--- src/rtl/mc_ctrl_pkg.sv ---
// +----------------------------------------------------------------------+
// | mc_ctrl_pkg: shared types and encodings for the multicycle control   |
// | unit (states, opcodes, funct codes, ALU codes, mux select codes).    |
// | Revision: 1.0                                                        |
// +----------------------------------------------------------------------+
`default_nettype none

package mc_ctrl_pkg;

    typedef enum logic [3:0] {
        S_FETCH, S_DECODE, S_MEM_ADDR, S_MEM_RD, S_MEM_WB, S_MEM_WR,
        S_R_EXEC, S_R_WB, S_I_EXEC, S_I_WB, S_BRANCH, S_JUMP, S_JAL,
        S_JR, S_TRAP
    } state_t;

    // What the FSM asks of the ALU; ACLS_FUNCT defers to the R-type funct field.
    typedef enum logic [2:0] {
        ACLS_ADD, ACLS_SUB, ACLS_AND, ACLS_SLT, ACLS_FUNCT
    } alu_cls_t;

    localparam logic [5:0] c_OP_RTYPE = 6'b000000;
    localparam logic [5:0] c_OP_LW    = 6'b100011;
    localparam logic [5:0] c_OP_SW    = 6'b101011;
    localparam logic [5:0] c_OP_BEQ   = 6'b000100;
    localparam logic [5:0] c_OP_BNE   = 6'b000101;
    localparam logic [5:0] c_OP_J     = 6'b000010;
    localparam logic [5:0] c_OP_JAL   = 6'b000011;
    localparam logic [5:0] c_OP_ADDI  = 6'b001000;
    localparam logic [5:0] c_OP_SLTI  = 6'b001010;
    localparam logic [5:0] c_OP_ANDI  = 6'b001100;

    localparam logic [5:0] c_FN_ADD = 6'b100000;
    localparam logic [5:0] c_FN_SUB = 6'b100010;
    localparam logic [5:0] c_FN_AND = 6'b100100;
    localparam logic [5:0] c_FN_OR  = 6'b100101;
    localparam logic [5:0] c_FN_SLT = 6'b101010;
    localparam logic [5:0] c_FN_JR  = 6'b001000;

    localparam logic [2:0] c_ALU_ADD = 3'b010;
    localparam logic [2:0] c_ALU_SUB = 3'b110;
    localparam logic [2:0] c_ALU_AND = 3'b000;
    localparam logic [2:0] c_ALU_OR  = 3'b001;
    localparam logic [2:0] c_ALU_SLT = 3'b111;

    localparam logic [1:0] c_SRCB_B      = 2'b00;
    localparam logic [1:0] c_SRCB_FOUR   = 2'b01;
    localparam logic [1:0] c_SRCB_IMM    = 2'b10;
    localparam logic [1:0] c_SRCB_IMM_SH = 2'b11;

    localparam logic [1:0] c_RDST_RT = 2'b00;
    localparam logic [1:0] c_RDST_RD = 2'b01;
    localparam logic [1:0] c_RDST_RA = 2'b10;

    localparam logic [1:0] c_M2R_ALUOUT = 2'b00;
    localparam logic [1:0] c_M2R_MDR    = 2'b01;
    localparam logic [1:0] c_M2R_PC     = 2'b10;

    localparam logic [1:0] c_PCSRC_ALU    = 2'b00;
    localparam logic [1:0] c_PCSRC_ALUOUT = 2'b01;
    localparam logic [1:0] c_PCSRC_JUMP   = 2'b10;
    localparam logic [1:0] c_PCSRC_REG    = 2'b11;

    function automatic logic is_wait_state(input state_t s);
        return (s == S_FETCH) || (s == S_MEM_RD) || (s == S_MEM_WR);
    endfunction

endpackage

`default_nettype wire

--- src/rtl/alu_ctrl_decode.sv ---
// +----------------------------------------------------------------------+
// | alu_ctrl_decode: maps the FSM's ALU request class and funct field    |
// | to an ALU control code; flags unsupported R-type funct values.       |
// | Revision: 1.0                                                        |
// +----------------------------------------------------------------------+
`default_nettype none

module alu_ctrl_decode
    import mc_ctrl_pkg::*;
#(
    parameter int ALU_CTL_W = 3
) (
    input  alu_cls_t              alu_cls_i,
    input  logic [5:0]            funct_i,
    output logic [ALU_CTL_W-1:0]  alu_ctl_o,
    output logic                  illegal_o
);

    logic [2:0] w_code;

    always_comb begin
        w_code    = c_ALU_ADD;
        illegal_o = 1'b0;
        case (alu_cls_i)
            ACLS_ADD: w_code = c_ALU_ADD;
            ACLS_SUB: w_code = c_ALU_SUB;
            ACLS_AND: w_code = c_ALU_AND;
            ACLS_SLT: w_code = c_ALU_SLT;
            ACLS_FUNCT: begin
                case (funct_i)
                    c_FN_ADD: w_code = c_ALU_ADD;
                    c_FN_SUB: w_code = c_ALU_SUB;
                    c_FN_AND: w_code = c_ALU_AND;
                    c_FN_OR:  w_code = c_ALU_OR;
                    c_FN_SLT: w_code = c_ALU_SLT;
                    default:  illegal_o = 1'b1;
                endcase
            end
            default: w_code = c_ALU_ADD;
        endcase
    end

    assign alu_ctl_o = ALU_CTL_W'(w_code);

endmodule

`default_nettype wire

--- src/rtl/multicycle_ctrl_unit.sv ---
// +----------------------------------------------------------------------+
// | multicycle_ctrl_unit: main FSM + ALU control for the multicycle MIPS |
// | core with stalling memory, timeout/illegal trap. CTRL_PERF_CNT_EN    |
// | adds cycle/instruction counters. Revision: 1.0                       |
// +----------------------------------------------------------------------+
`default_nettype none

module multicycle_ctrl_unit
    import mc_ctrl_pkg::*;
#(
    parameter int ALU_CTL_W   = 3,
    parameter int MEM_TIMEOUT = 16,
    parameter int TMO_CNT_W   = 5
) (
    input  logic                  clk,
    input  logic                  rst,
    input  logic [5:0]            opcode,
    input  logic [5:0]            funct,
    input  logic                  zero,
    input  logic                  mem_ready,
    output logic                  alu_src_a,
    output logic [1:0]            alu_src_b,
    output logic [ALU_CTL_W-1:0]  alu_ctl,
    output logic                  mem_read,
    output logic                  mem_write,
    output logic                  i_or_d,
    output logic                  ir_write,
    output logic                  reg_write,
    output logic [1:0]            reg_dst,
    output logic [1:0]            mem_to_reg,
    output logic                  pc_write,
    output logic                  pc_write_cond_beq,
    output logic                  pc_write_cond_bne,
    output logic [1:0]            pc_src,
    output logic                  trap,
    output logic                  trap_cause
`ifdef CTRL_PERF_CNT_EN
    ,
    output logic [31:0]           cycle_cnt,
    output logic [31:0]           instr_cnt
`endif
);

    state_t                 state_q, state_d;
    logic [TMO_CNT_W-1:0]   wait_cnt_q, wait_cnt_d;
    logic                   trap_cause_q, trap_cause_d;

    alu_cls_t               w_alu_cls;
    logic                   w_illegal;
    logic                   w_waiting;
    logic                   w_timeout;
    logic                   w_unused_zero;

    // The branch condition is resolved in the datapath from the cond enables.
    assign w_unused_zero = zero;

    assign w_waiting  = is_wait_state(state_q) && !mem_ready;
    assign w_timeout  = w_waiting && (wait_cnt_q == TMO_CNT_W'(MEM_TIMEOUT - 1));
    assign wait_cnt_d = w_waiting ? (wait_cnt_q + TMO_CNT_W'(1)) : '0;

    always_comb begin
        w_alu_cls = ACLS_ADD;
        case (state_q)
            S_R_EXEC: w_alu_cls = ACLS_FUNCT;
            S_BRANCH: w_alu_cls = ACLS_SUB;
            S_I_EXEC: begin
                if (opcode == c_OP_SLTI)      w_alu_cls = ACLS_SLT;
                else if (opcode == c_OP_ANDI) w_alu_cls = ACLS_AND;
                else                          w_alu_cls = ACLS_ADD;
            end
            default:  w_alu_cls = ACLS_ADD;
        endcase
    end

    alu_ctrl_decode #(
        .ALU_CTL_W (ALU_CTL_W)
    ) u_alu_ctrl_decode (
        .alu_cls_i (w_alu_cls),
        .funct_i   (funct),
        .alu_ctl_o (alu_ctl),
        .illegal_o (w_illegal)
    );

    always_ff @(posedge clk) begin
        if (!rst) begin
            state_q      <= S_FETCH;
            wait_cnt_q   <= '0;
            trap_cause_q <= 1'b0;
        end else begin
            state_q      <= state_d;
            wait_cnt_q   <= wait_cnt_d;
            trap_cause_q <= trap_cause_d;
        end
    end

    always_comb begin
        state_d           = state_q;
        trap_cause_d      = trap_cause_q;
        alu_src_a         = 1'b0;
        alu_src_b         = c_SRCB_B;
        mem_read          = 1'b0;
        mem_write         = 1'b0;
        i_or_d            = 1'b0;
        ir_write          = 1'b0;
        reg_write         = 1'b0;
        reg_dst           = c_RDST_RT;
        mem_to_reg        = c_M2R_ALUOUT;
        pc_write          = 1'b0;
        pc_write_cond_beq = 1'b0;
        pc_write_cond_bne = 1'b0;
        pc_src            = c_PCSRC_ALU;

        if (!rst) begin
            state_d      = S_FETCH;
            trap_cause_d = 1'b0;
        end else begin
            case (state_q)
                S_FETCH: begin
                    mem_read  = 1'b1;
                    alu_src_b = c_SRCB_FOUR;
                    ir_write  = mem_ready;
                    pc_write  = mem_ready;
                    if (mem_ready) begin
                        state_d = S_DECODE;
                    end else if (w_timeout) begin
                        state_d      = S_TRAP;
                        trap_cause_d = 1'b1;
                    end
                end
                S_DECODE: begin
                    alu_src_b = c_SRCB_IMM_SH;
                    case (opcode)
                        c_OP_RTYPE: state_d = (funct == c_FN_JR) ? S_JR : S_R_EXEC;
                        c_OP_LW, c_OP_SW:                   state_d = S_MEM_ADDR;
                        c_OP_BEQ, c_OP_BNE:                 state_d = S_BRANCH;
                        c_OP_J:                             state_d = S_JUMP;
                        c_OP_JAL:                           state_d = S_JAL;
                        c_OP_ADDI, c_OP_SLTI, c_OP_ANDI:    state_d = S_I_EXEC;
                        default: begin
                            state_d      = S_TRAP;
                            trap_cause_d = 1'b0;
                        end
                    endcase
                end
                S_MEM_ADDR: begin
                    alu_src_a = 1'b1;
                    alu_src_b = c_SRCB_IMM;
                    state_d   = (opcode == c_OP_SW) ? S_MEM_WR : S_MEM_RD;
                end
                S_MEM_RD: begin
                    mem_read = 1'b1;
                    i_or_d   = 1'b1;
                    if (mem_ready) begin
                        state_d = S_MEM_WB;
                    end else if (w_timeout) begin
                        state_d      = S_TRAP;
                        trap_cause_d = 1'b1;
                    end
                end
                S_MEM_WB: begin
                    reg_write  = 1'b1;
                    reg_dst    = c_RDST_RT;
                    mem_to_reg = c_M2R_MDR;
                    state_d    = S_FETCH;
                end
                S_MEM_WR: begin
                    mem_write = 1'b1;
                    i_or_d    = 1'b1;
                    if (mem_ready) begin
                        state_d = S_FETCH;
                    end else if (w_timeout) begin
                        state_d      = S_TRAP;
                        trap_cause_d = 1'b1;
                    end
                end
                S_R_EXEC: begin
                    alu_src_a = 1'b1;
                    alu_src_b = c_SRCB_B;
                    if (w_illegal) begin
                        state_d      = S_TRAP;
                        trap_cause_d = 1'b0;
                    end else begin
                        state_d = S_R_WB;
                    end
                end
                S_R_WB: begin
                    reg_write  = 1'b1;
                    reg_dst    = c_RDST_RD;
                    mem_to_reg = c_M2R_ALUOUT;
                    state_d    = S_FETCH;
                end
                S_I_EXEC: begin
                    alu_src_a = 1'b1;
                    alu_src_b = c_SRCB_IMM;
                    state_d   = S_I_WB;
                end
                S_I_WB: begin
                    reg_write  = 1'b1;
                    reg_dst    = c_RDST_RT;
                    mem_to_reg = c_M2R_ALUOUT;
                    state_d    = S_FETCH;
                end
                S_BRANCH: begin
                    alu_src_a         = 1'b1;
                    alu_src_b         = c_SRCB_B;
                    pc_src            = c_PCSRC_ALUOUT;
                    pc_write_cond_beq = (opcode == c_OP_BEQ);
                    pc_write_cond_bne = (opcode == c_OP_BNE);
                    state_d           = S_FETCH;
                end
                S_JUMP: begin
                    pc_write = 1'b1;
                    pc_src   = c_PCSRC_JUMP;
                    state_d  = S_FETCH;
                end
                S_JAL: begin
                    // PC already holds PC+4 here, so it is the link value.
                    pc_write   = 1'b1;
                    pc_src     = c_PCSRC_JUMP;
                    reg_write  = 1'b1;
                    reg_dst    = c_RDST_RA;
                    mem_to_reg = c_M2R_PC;
                    state_d    = S_FETCH;
                end
                S_JR: begin
                    pc_write = 1'b1;
                    pc_src   = c_PCSRC_REG;
                    state_d  = S_FETCH;
                end
                S_TRAP: state_d = S_TRAP;
                default: begin
                    state_d      = S_TRAP;
                    trap_cause_d = 1'b0;
                end
            endcase
        end
    end

    assign trap       = (state_q == S_TRAP);
    assign trap_cause = trap_cause_q;

`ifdef CTRL_PERF_CNT_EN
    logic [31:0] cycle_cnt_q;
    logic [31:0] instr_cnt_q;

    always_ff @(posedge clk) begin
        if (!rst) begin
            cycle_cnt_q <= '0;
            instr_cnt_q <= '0;
        end else begin
            if (state_q != S_TRAP) begin
                cycle_cnt_q <= cycle_cnt_q + 32'd1;
            end
            if ((state_d == S_FETCH) && (state_q != S_FETCH)) begin
                instr_cnt_q <= instr_cnt_q + 32'd1;
            end
        end
    end

    assign cycle_cnt = cycle_cnt_q;
    assign instr_cnt = instr_cnt_q;
`endif

endmodule

`default_nettype wire

--- config.mk ---
export PLATFORM = asap7
export DESIGN_NAME = multicycle_ctrl_unit
export DESIGN_NICKNAME = d
export VERILOG_FILES = /design/src/rtl/mc_ctrl_pkg.sv /design/src/rtl/alu_ctrl_decode.sv /design/src/rtl/multicycle_ctrl_unit.sv
export SDC_FILE = /design/constraint.sdc
export NUM_CORES = 1
export LEC_CHECK = 0
export BUFFER_PORTS_ARGS = -buffer_cell BUFx3_ASAP7_75t_R
export CAP_MARGIN = 20
export CORE_ASPECT_RATIO = 1.2
export CORE_MARGIN = 1.2
export CORE_UTILIZATION = 35
export CORNER = TC
export DETAILED_ROUTE_END_ITERATION = 12
export GPL_TIMING_DRIVEN = 0
export RECOVER_POWER = 50
export SYNTH_ARGS = -nofsm -noshare
export SYNTH_HDL_FRONTEND = slang
export SYNTH_SLANG_ARGS = --single-unit
--- constraint.sdc ---
# times in ps, capacitances in fF
create_clock -name clk -period 280 [get_ports clk]
set_input_delay 28 -clock clk [delete_from_list [all_inputs] [get_ports clk]]
set_output_delay 28 -clock clk [all_outputs]
set_load 0.5 [all_outputs]
# --- After elaboration in Yosys (flattened, before gate mapping) ---
# Cells that the tools add are included.
op_classes:
  n_eq_ne: 38
  n_div: 0
  magnitude_cmp: 0
  shift: 0
  addsub: 1
  n_mul: 0
  n_bitwise: 1
  n_mux: 47
  reduce_logical: 24
ops:
  columns: ["op", "n"]
  rows:
  - ["6-bit equality test, second input constant", 7]
  - ["4-bit case mux with 8 select lines", 1]
  - ["4-bit equality test, second input constant", 7]
  - ["6-bit by 4-bit equality test with 1-bit output, second input constant", 4]
  - ["4-bit 2-to-1 mux", 6]
  - ["3-bit case mux with 4 select lines", 2]
  - ["4-bit case mux with 6 select lines", 1]
  - ["1-bit 2-to-1 mux", 23]
  - ["10-bit OR reduction", 2]
  - ["4-bit by 3-bit equality test with 1-bit output, second input constant", 4]
  - ["6-bit by 2-bit equality test with 1-bit output, second input constant", 2]
  - ["6-bit by 3-bit equality test with 1-bit output, second input constant", 2]
  - ["2-bit 2-to-1 mux", 6]
  - ["2-bit case mux with 3 select lines", 2]
  - ["2-bit OR reduction", 6]
  - ["3-bit case mux with 3 select lines", 1]
  - ["3-bit OR reduction", 3]
  - ["4-bit by 2-bit equality test with 1-bit output, second input constant", 2]
  - ["2-bit case mux with 2 select lines", 2]
  - ["4-bit OR reduction", 2]
  - ["7-bit OR reduction", 1]
  - ["3-bit by 2-bit equality test with 1-bit output, second input constant", 2]
  - ["6-bit zero test", 1]
  - ["5-bit by 1-bit adder with 5-bit output, second input constant", 1]
  - ["other kinds (17)", 21]
totals:
  latchBits: 0
  register_bits: 10
  mem_bits_rw: 0
  mem_bits_ro: 0
  mem_count: 0
  wordCells: 114

# --- Logic depth before layout (Yosys ltp) ---
# Gate-level depths: netlist (run 1).
logic_depth:
  word_depth: 8
  mapped_depth: 7
  mapped_depth_nobuf: 6

# --- Hierarchy ---
# From an unflattened synthesis (run 1), not the netlist that was laid out.
unflattened:
  hier_cells: 172
  hier_area_um2: 18.298
by_module_without_submodules:
  columns: ["mod", "instances", "seq_area_each_um2", "area_each_um2", "cells_per_inst"]
  rows:
  - ["multicycle_ctrl_unit", 1, 2.916, 16.402, 151]
  - ["alu_ctrl_decode", 1, 0.000, 1.895, 21]

# --- Worst setup path after synthesis (run 1) ---
# No wires, ideal clock.
synth_timing:
  kind: "register -> output"
  from: "reg state_q[2]"
  to: "out alu_ctl[0]"
  slack_ps: 13.7
  path_stages_with_launch: 7
  required_ps: 252.0
  arrival_time_ps: 238.3
  cell_sequence: "DFFHQNx1 -> BUFx6f -> NAND2x2 -> OR3x1 -> OR4x1 -> NOR2x1 -> AO221x2"
synth_between:
  elab_chain_cells: 4
  elab_cells_between_ends: 9
synth_rtl:
  columns: ["item", "line", "text"]
  rows:
  - ["from (decl)", "multicycle_ctrl_unit.sv:44", "state_t state_q, state_d;"]
  - ["from (signal assigned)", "multicycle_ctrl_unit.sv:90", "state_q <= state_d;"]
  - ["4-bit equality test / 4-bit by 3-bit equality test with 1-bit output (equally long branches)", "multicycle_ctrl_unit.sv:63", "case (state_q)"]
  - ["3-bit case mux with 3 select lines (*)", "multicycle_ctrl_unit.sv:63", null]
  - ["3-bit equality test (tied with other cells)", "alu_ctrl_decode.sv:24", "case (alu_cls_i)"]
  - ["3-bit case mux with 4 select lines (*)", "alu_ctrl_decode.sv:24", null]
  - ["to (decl)", "multicycle_ctrl_unit.sv:23", "output logic [ALU_CTL_W-1:0] alu_ctl,"]
# Every way passes the cells marked *; elsewhere a longest branch is shown, timed or not.

# --- Worst setup path after layout (run 1) ---
layout_timing:
  from: "reg state_q[2]"
  to: "out pc_write"
layout_between:
  elab_chain_cells: 4
  elab_cells_between_ends: 7
layout_rtl:
  columns: ["item", "line", "text"]
  rows:
  - ["4-bit equality test", "multicycle_ctrl_unit.sv:117", "case (state_q)"]
  - ["3-bit OR reduction (no line)", null, null]
  - ["1-bit case mux with 2 select lines (*)", "multicycle_ctrl_unit.sv:117", null]
  - ["1-bit 2-to-1 mux (*)", "multicycle_ctrl_unit.sv:113", "if (!rst) begin"]
  - ["to (decl)", "multicycle_ctrl_unit.sv:31", "output logic pc_write,"]
# Marked as above.

==> results of run 1 <==
## timing repair
action / in CTS / in global routing
setup endpoints to repair: 10 / 14
gates resized for setup: 16 / 6
setup buffers: 11 / 7
pin swaps: 9 / 9
endpoints found under the hold margin: 0 / 0
hold buffers: 0 / 0
## stage by stage
| step | cell area [µm²] | utilization, % | std cells | hold WS [ps] |
|---|---|---|---|---|
| 6_report | 25.9 | 50.2 | 285 | 24.1 |
| 2_1_floorplan | 18.7 | - | 172 | 44.4 |
| 5_1_grt | 25.9 | 50.2 | 285 | 23.6 |
| 3_3_place_gp | 23.3 | 45.2 | 264 | 65.5 |
| 3_5_place_dp | 23.3 | 45.2 | 264 | 66.4 |
| 4_1_cts | 25.3 | 49.0 | 279 | 26.4 |
## worst register-to-register path, stage by stage, from the launching register on
cell                  delay, ps
DFFHQNx2_ASAP7_75t_R         75
BUFx6f_ASAP7_75t_R           29
BUFx4f_ASAP7_75t_R           24
AND3x1_ASAP7_75t_R           23
BUFx3_ASAP7_75t_R            19
BUFx3_ASAP7_75t_R            17
OAI21x1_ASAP7_75t_R          19
NOR2x2_ASAP7_75t_R           22
AO221x1_ASAP7_75t_R          33
OA21x2_ASAP7_75t_R           24
## sequential cells by signal, summed over array words and instances, names as in the netlist
register	cells
state_q	4
trap_cause	1
wait_cnt_q	5
## per-layer routing
metal / GRT usage (%) / wire length [µm] / up-vias
M7: 0 / 0 / -
M6: 0 / 0 / 0
M2: 14.2 / 174 / 928
M5: 1.77 / 13 / 0
M1: - / - / 729
M3: 11.7 / 222 / 131
M4: 2.86 / 67 / 16
## cells by family after synthesis
kind of cell | Yosys count | share of synthesized area (%)
simple gates | 87 | 43.9
compound gates | 44 | 26.6
xor+xnor | 3 | 2.58
flops | 10 | 15.6
buf+inv | 28 | 11.2
## cells in the final DEF, fill, tap and decap left out, drive strengths merged, types with 5 or more instances in the layout
cell | Yosys | layout
AND4 | 8 | 8
DFFHQN | 10 | 10
OR3 | 12 | 12
AND2 | 17 | 17
OA211 | 10 | 10
AND3 | 15 | 15
OR4 | 5 | 5
NOR2 | 16 | 16
BUF | 12 | 67
OA21 | 11 | 11
INV | 16 | 16
AO21 | 10 | 10
NAND2 | 9 | 9
## final cells by class
class | instances | area (µm²) | share of cell area, %
repair buffers | 51 | 4.58 | 17.7
multi-input cells | 134 | 14.0 | 54.1
well taps | 58 | 1.69 | 6.53
inverters | 16 | 0.846 | 3.27
plain buffers | 12 | 1.52 | 5.86
clock buffers | 4 | 0.335 | 1.30
flip-flops and latches | 10 | 2.93 | 11.3
## power by group through the flow
stage	Clock (mW)	Sequential, mW	Combinational (mW)
after floorplan	0	0.0707	0.224
after global placement	0	0.0719	0.276
after detailed placement	0	0.0718	0.275
after CTS	0.0337	0.0687	0.321
after global routing	0.0355	0.0697	0.356
final	0.0335	0.0691	0.342
## worst min-delay path by stage
stage	slack [ps]	cells after the start	end	from
finish	24	3	wait_cnt_q[0]	mem_ready
global route	24	3	wait_cnt_q[0]	mem_ready
CTS	26	3	wait_cnt_q[3]	mem_ready
detailed placement	66	2	wait_cnt_q[2]	wait_cnt_q[2]
global placement	65	2	wait_cnt_q[2]	wait_cnt_q[2]
floorplan	44	2	wait_cnt_q[1]	mem_ready
==> impl_summary.txt, run 1 <==
----------------------------------------------------
[Floorplan]
  Floorplan die height ... ~10 µm
  Die area ... about 94 µm²
  Core footprint ... 51.6 µm²
  Initial core utilization ... 36.2%
  Die Span X ... around 9.1 µm
  Ports ... 38
  Num rows ... 29

[Setup path]
  Crit path capture ... pc_write
  Stage delay of the slowest cell on the critical path ... 75 ps
  Arrival @ worst endpoint ... 283 ps
  Flop2flop setup slack ... -6 ps
  Nature of the critical path endpoint ... output port
  Crit-path cells ... BUFx6f -> BUFx4f -> AND3x1 -> OA211x2 -> BUFx2 -> OR2x2 -> BUFx3
  Required time at the worst-slack endpoint ... between 200 and 300 ps
  Worst reg2reg path startpoint ... state_q[2]
  Depth of the worst register-to-register path ... 9
  Logic depth of the worst setup path including buffers ... 7
  Worst path slowest cell ... DFFHQNx2_ASAP7_75t_R
  Crit Path Category ... reg -> out
  Capturing point of the worst reg2reg path ... state_q[3]
  Buf+Inv Stages, Crit Path ... 4
  CP top delay family ... buffers and inverters
  Worst-path fanout max ... 9
  Critical path origin ... state_q[2]
  Nature of the critical path startpoint ... register

[Pwr]
  Internal power consumption ... 0.269 mW
  Power per cell area ... approximately 17,000 nW/µm²
  Clock group share of total power ... under 10%
  Max VDD drop ... between 0.003 and 0.004 V
  Part of the total power dissipated in sequential elements ... 15.5%
  Sw Pwr ... around 0.18 mW
  Combinational cell fraction of total power ... between 70% and 80%
  PnR Total Power ... ~0.44 mW
  Static power due to leakage ... 28.9 nW
  Sw Share ... 39.5%

[Placement]
  Pre-CTS WS ... -18.2 ps
  Weighted congestion reported at the end of routability-driven placement ... 0.501
  Port buffer count ... 34
  Sum of net half-perimeters after detailed placement ... approximately 360 µm

[Final layout]
  Antenna Diode Count ... 0
  Synth-to-Final Area Change ... 38.8%
  Share of final-layout standard cells stronger than drive strength 1 ... 53.7%
  Net total in the final layout ... 244
  Filler Cells Inserted ... between 200 and 300

[Detailed routing]
  Antenna-violating nets left ... 0
  Post-detailed-routing wire length ... 477 µm
  Number of vias after detailed routing ... ~1.8k
  WL per Instance ... 1.67 µm
  Count of TritonRoute iterations in the first routing pass ... 4
  Iteration-0 DRC Markers ... 22
  Routed vias/inst ... 6.33
  DRC violations left ... 0

[STA]
  Final TNS setup ... -169 ps
  Share of the cycle needed by the critical path after routing ... 111%
  Fmax achieved ... 3210 MHz
  Post-layout worst setup margin ... -31.1 ps
  Setup skew after layout ... 2.38 ps
  Unrepaired setup endpoints after global routing ... true
  Total setup violations reported at the end of the flow ... 12
  Min cycle time layout ... slightly above 300 ps
  Count of final hold-check violations ... 0
  Worst slew slack as a fraction of its limit ... 85.1%
  Worst Tran Pin Value ... roughly 48 ps
  Count of final max-slew check failures ... 0

[Yosys]
  Post-Synthesis Cell Area ... about 19 µm²
  Synthesized instance count ... 172
  Nets in the synthesized netlist ... 188
  Fraction of the yosys area taken by sequential cells ... around 16%
  Most used flip-flop cell after synthesis ... DFFHQNx1_ASAP7_75t_R
  Post-synth top area cell ... DFFHQNx1_ASAP7_75t_R
  FF+latch count, synth ... 10
  Mean post-synth cell area ... 0.109 µm²
  Top cells by area, synth ... DFFHQNx1_ASAP7_75t_R (16%), AND2x2_ASAP7_75t_R (7.0%), AND3x1_ASAP7_75t_R (7.0%)
  Top cell types by occurrence after synthesis ... AND2x2_ASAP7_75t_R (15), AND3x1_ASAP7_75t_R (15), NOR2x1_ASAP7_75t_R (14)
  Area share of the largest cell type after synthesis ... 15.6%
  Yosys warnings ... 1
  Share of synthesized registers carrying an async set or reset ... 0%
  Synth cell types ... 34

[Status]
  Violations in the final reports ... setup timing
  Status ... complete, but fails checks

[GRT]
  Largest net degree at the start of global routing ... 11
  Overflow left after global routing ... 0
  All-Layer GR Usage ... 6.26%
  Number of global-route vias before repair ... ~1.6k
  Wire length of the first global-routing pass ... around 760 µm

[Clock network]
  TritonCTS sink count ... 10
  Number of H-tree levels ... 1
  CTS clock-pin slew for the worst setup and hold paths ... about 22 ps
  CTS tree ... built
  Clock buffer count from CTS ... 3
  Clk Tree Root Cell ... BUFx2_ASAP7_75t_R
  Clock latency on the worst-skew pair ... 41 ps
  Maximum clock path buffer count ... 2

[Run]
  Max Cap Violations ... 0

[Hold path]
  Min-delay worst type ... in -> reg

----------------------------------------------------
No activity file was read; power rests on OpenSTA's default activity.
==> run 2: changes to the inputs <==
Settings changed: BUFFER_PORTS_ARGS -buffer_cell BUFx3_ASAP7_75t_R to -buffer_cell BUFx4_ASAP7_75t_R.
==> run 2 against run 1 <==
The flow still finishes with violations (setup timing). Combinational power up 14%. Routed wire length up 10%. First-iteration DRC count up 64%. Sequential share of layout area down 0.78 points. Design area up 7.4%. Non-clock buffer count up 6.
==> impl_summary.txt, run 2 (synthesis results as in run 1) <==
----------------------------------------------------
[STA]
  Unrepaired setup endpoints after global routing ... true
  Share of the cycle needed by the critical path after routing ... 110% (-1.4 points)
  Post-layout worst setup margin ... -27.3 ps (+3.87 ps)
  Worst Tran Pin Value ... 48.9 ps (+1.22 ps)
  Setup skew after layout ... 2.44 ps (+0.0632 ps)
  Worst Hold Slack ... 42.2 ps (+18.2 ps)
  Worst slew slack as a fraction of its limit ... 84.7% (-0.38 points)
  Total setup violations reported at the end of the flow ... 9 (-3)
  Min cycle time layout ... 307 ps (-3.87 ps)
  Count of final max-slew check failures ... 0 (unchanged)
  Fmax achieved ... 3250 MHz (+1.3%)
  Count of final hold-check violations ... 0 (unchanged)

[Final layout]
  Net total in the final layout ... 250 (+2.5%)
  Max FFs per register ... 5 (unchanged)
  Register with the highest flop count ... wait_cnt_q
  Leading cell type in the layout, fill and taps excluded ... BUFx4_ASAP7_75t_R
  Antenna Diode Count ... 0 (unchanged)
  Share of final-layout standard cells stronger than drive strength 1 ... 55.2% (+1.4 points)
  Highest-count cells in the layout ignoring fill and taps ... BUFx4_ASAP7_75t_R (23), BUFx3_ASAP7_75t_R (21), NOR2x1_ASAP7_75t_R (15)
  Final design instance area without fill ... 27.8 µm² (+7.4%)
  Synth-to-Final Area Change ... 49.0%

[Placement]
  Port buffer count ... 34 (unchanged)
  Placement-stage cell area ... 23.8 µm² (+2.1%)
  Pre-CTS WS ... -24.8 ps (-6.62 ps)
  Weighted congestion reported at the end of routability-driven placement ... 0.501 (about the same)
  Sum of net half-perimeters after detailed placement ... 376 µm (+4.0%)

[Setup path]
  Crit-path cells ... BUFx6f -> NAND2x2 -> OR3x1 -> OR4x1 -> NOR2x1 -> AO221x2 -> BUFx6f
  Worst-path fanout max ... 3 (-6)
  Crit Path Category ... reg -> out
  Arrival @ worst endpoint ... 279 ps (-4 ps)
  Most frequent cell on the critical path ... BUFx6f_ASAP7_75t_R
  Nature of the critical path startpoint ... register
  Required time at the worst-slack endpoint ... 252 ps (about the same)
  Worst path slowest cell ... DFFHQNx2_ASAP7_75t_R
  Nature of the critical path endpoint ... output port
  Stage delay of the slowest cell on the critical path ... 68 ps (-7 ps)

[Pwr]
  Static power due to leakage ... 33.6 nW (+16%)
  Power per cell area ... 17,400 nW/µm² (+1.1%)
  Max VDD drop ... 0.00309 V (-7.8%)
  PnR Total Power ... 0.483 mW (+8.5%)

[GRT]
  Largest net degree at the start of global routing ... 11 (unchanged)
  Wire length of the first global-routing pass ... 807 µm (+6.0%)
  Overflow left after global routing ... 0 (unchanged)
  Number of global-route vias before repair ... 1,679 (+2.4%)
  All-Layer GR Usage ... 6.59% (+0.32 points)

[Status]
  Violations in the final reports ... setup timing
  Status ... complete, but fails checks

[Floorplan]
  Die Span X ... 9.07 µm (unchanged)
  Initial core utilization ... 36.2% (unchanged)
  Floorplan die height ... 10.4 µm (unchanged)
  Num rows ... 29 (unchanged)
  Ports ... 38 (unchanged)
  Core footprint ... 51.6 µm² (unchanged)
  Die area ... 94.3 µm² (unchanged)

[Clock network]
  Clk Tree Root Cell ... BUFx2_ASAP7_75t_R
  TritonCTS sink count ... 10 (unchanged)
  Number of H-tree levels ... 1 (unchanged)
  CTS tree ... built
  Hold_buf cts ... 0 (unchanged)
  Clock latency on the worst-skew pair ... 40 ps (about the same)
  Maximum clock path buffer count ... 2 (unchanged)
  CTS clock-pin slew for the worst setup and hold paths ... 18 ps (-3 ps)
  Clock buffer count from CTS ... 3 (unchanged)

[Detailed routing]
  Iteration-0 DRC Markers ... 36 (+64%)
  Antenna-violating nets left ... 0 (unchanged)
  Count of TritonRoute iterations in the first routing pass ... 4 (unchanged)
  Number of vias after detailed routing ... 1,862 (+3.2%)
  Post-detailed-routing wire length ... 525 µm (+10%)
  Routed vias/inst ... 6.42 (+1.4%)
  WL per Instance ... 1.81 µm (+8.2%)
  M3 wire len ... 272 µm (+23%)
  Routed wl M4 ... 61 µm (-9.0%)
  DRC violations left ... 0 (unchanged)
  M2 wire length ... 180 µm (+3.4%)

[Hold path]
  Min-delay worst type ... in -> reg

[Run]
  Max Cap Violations ... 0 (unchanged)

----------------------------------------------------
[run 2: layer usage]
layer | vias up | part of all wire [%] | GRT usage, %
M1 | 740 | - | -
M5 | 0 | 1.9 | 1.19
M4 | 19 | 12 | 2.60
M2 | 971 | 34 | 14.6
M6 | 0 | 0 | 0
M3 | 132 | 52 | 13.4
M7 | - | 0 | 0
[run 2: final cells by class]
type | count | area, µm²
Tap cell | 58 | 1.69
Buffer | 11 | 1.46
Fill cell | 294 | 23.8
Multi-Input combinational cell | 134 | 14.2
Sequential cell | 10 | 2.93
Clock buffer | 3 | 0.219
Inverter | 16 | 0.875
Timing Repair Buffer | 58 | 6.46
[run 2: worst max-delay path: cells and delay by family (launching register included)]
kind | cells | cell delay [ps]
AOI/OAI and AO/OA | 1 | 25
buffers and inverters | 2 | 41
DFF | 1 | 68
and+or+nand+nor | 4 | 104
[run 2: worst paths after layout]
| path | cells past startpoint | slack [ps] | start | end |
|---|---|---|---|---|
| max reg2reg | 9 | 1 | state_q[0] | state_q[3] |
| min reg2reg | 2 | 67 | wait_cnt_q[2] | wait_cnt_q[2] |
| max | 7 | -27 | state_q[2] | alu_ctl[0] |
| min | 3 | 42 | mem_ready | wait_cnt_q[1] |
[run 2: metrics by stage]
stage | instances | TNS, ps | util, %
final | 290 | -123 | 53.9
after CTS | 281 | -97.9 | 51.5
after global routing | 290 | -194 | 53.9
after detailed placement | 264 | -65.0 | 46.2
after global placement | 264 | -65.5 | 46.2
after floorplan | 172 | 0 | -
[run 2: power breakdown]
| group | leakage, nW | switching (mW) | internal (mW) |
|---|---|---|---|
| logic | 31.1 | 0.164 | 0.226 |
| clock network | 0.205 | 0.0136 | 0.0110 |
| registers | 2.27 | 0.00808 | 0.0596 |
[run 2: repair_timing]
| action | CTS | global route |
|---|---|---|
| cloned | 0 | 1 |
| hold endpoints to repair | 0 | 0 |
| setup buffers | 15 | 9 |
| endpoints found under the setup margin | 11 | 10 |
| pin swaps | 14 | 5 |
| gates resized for setup | 38 | 11 |
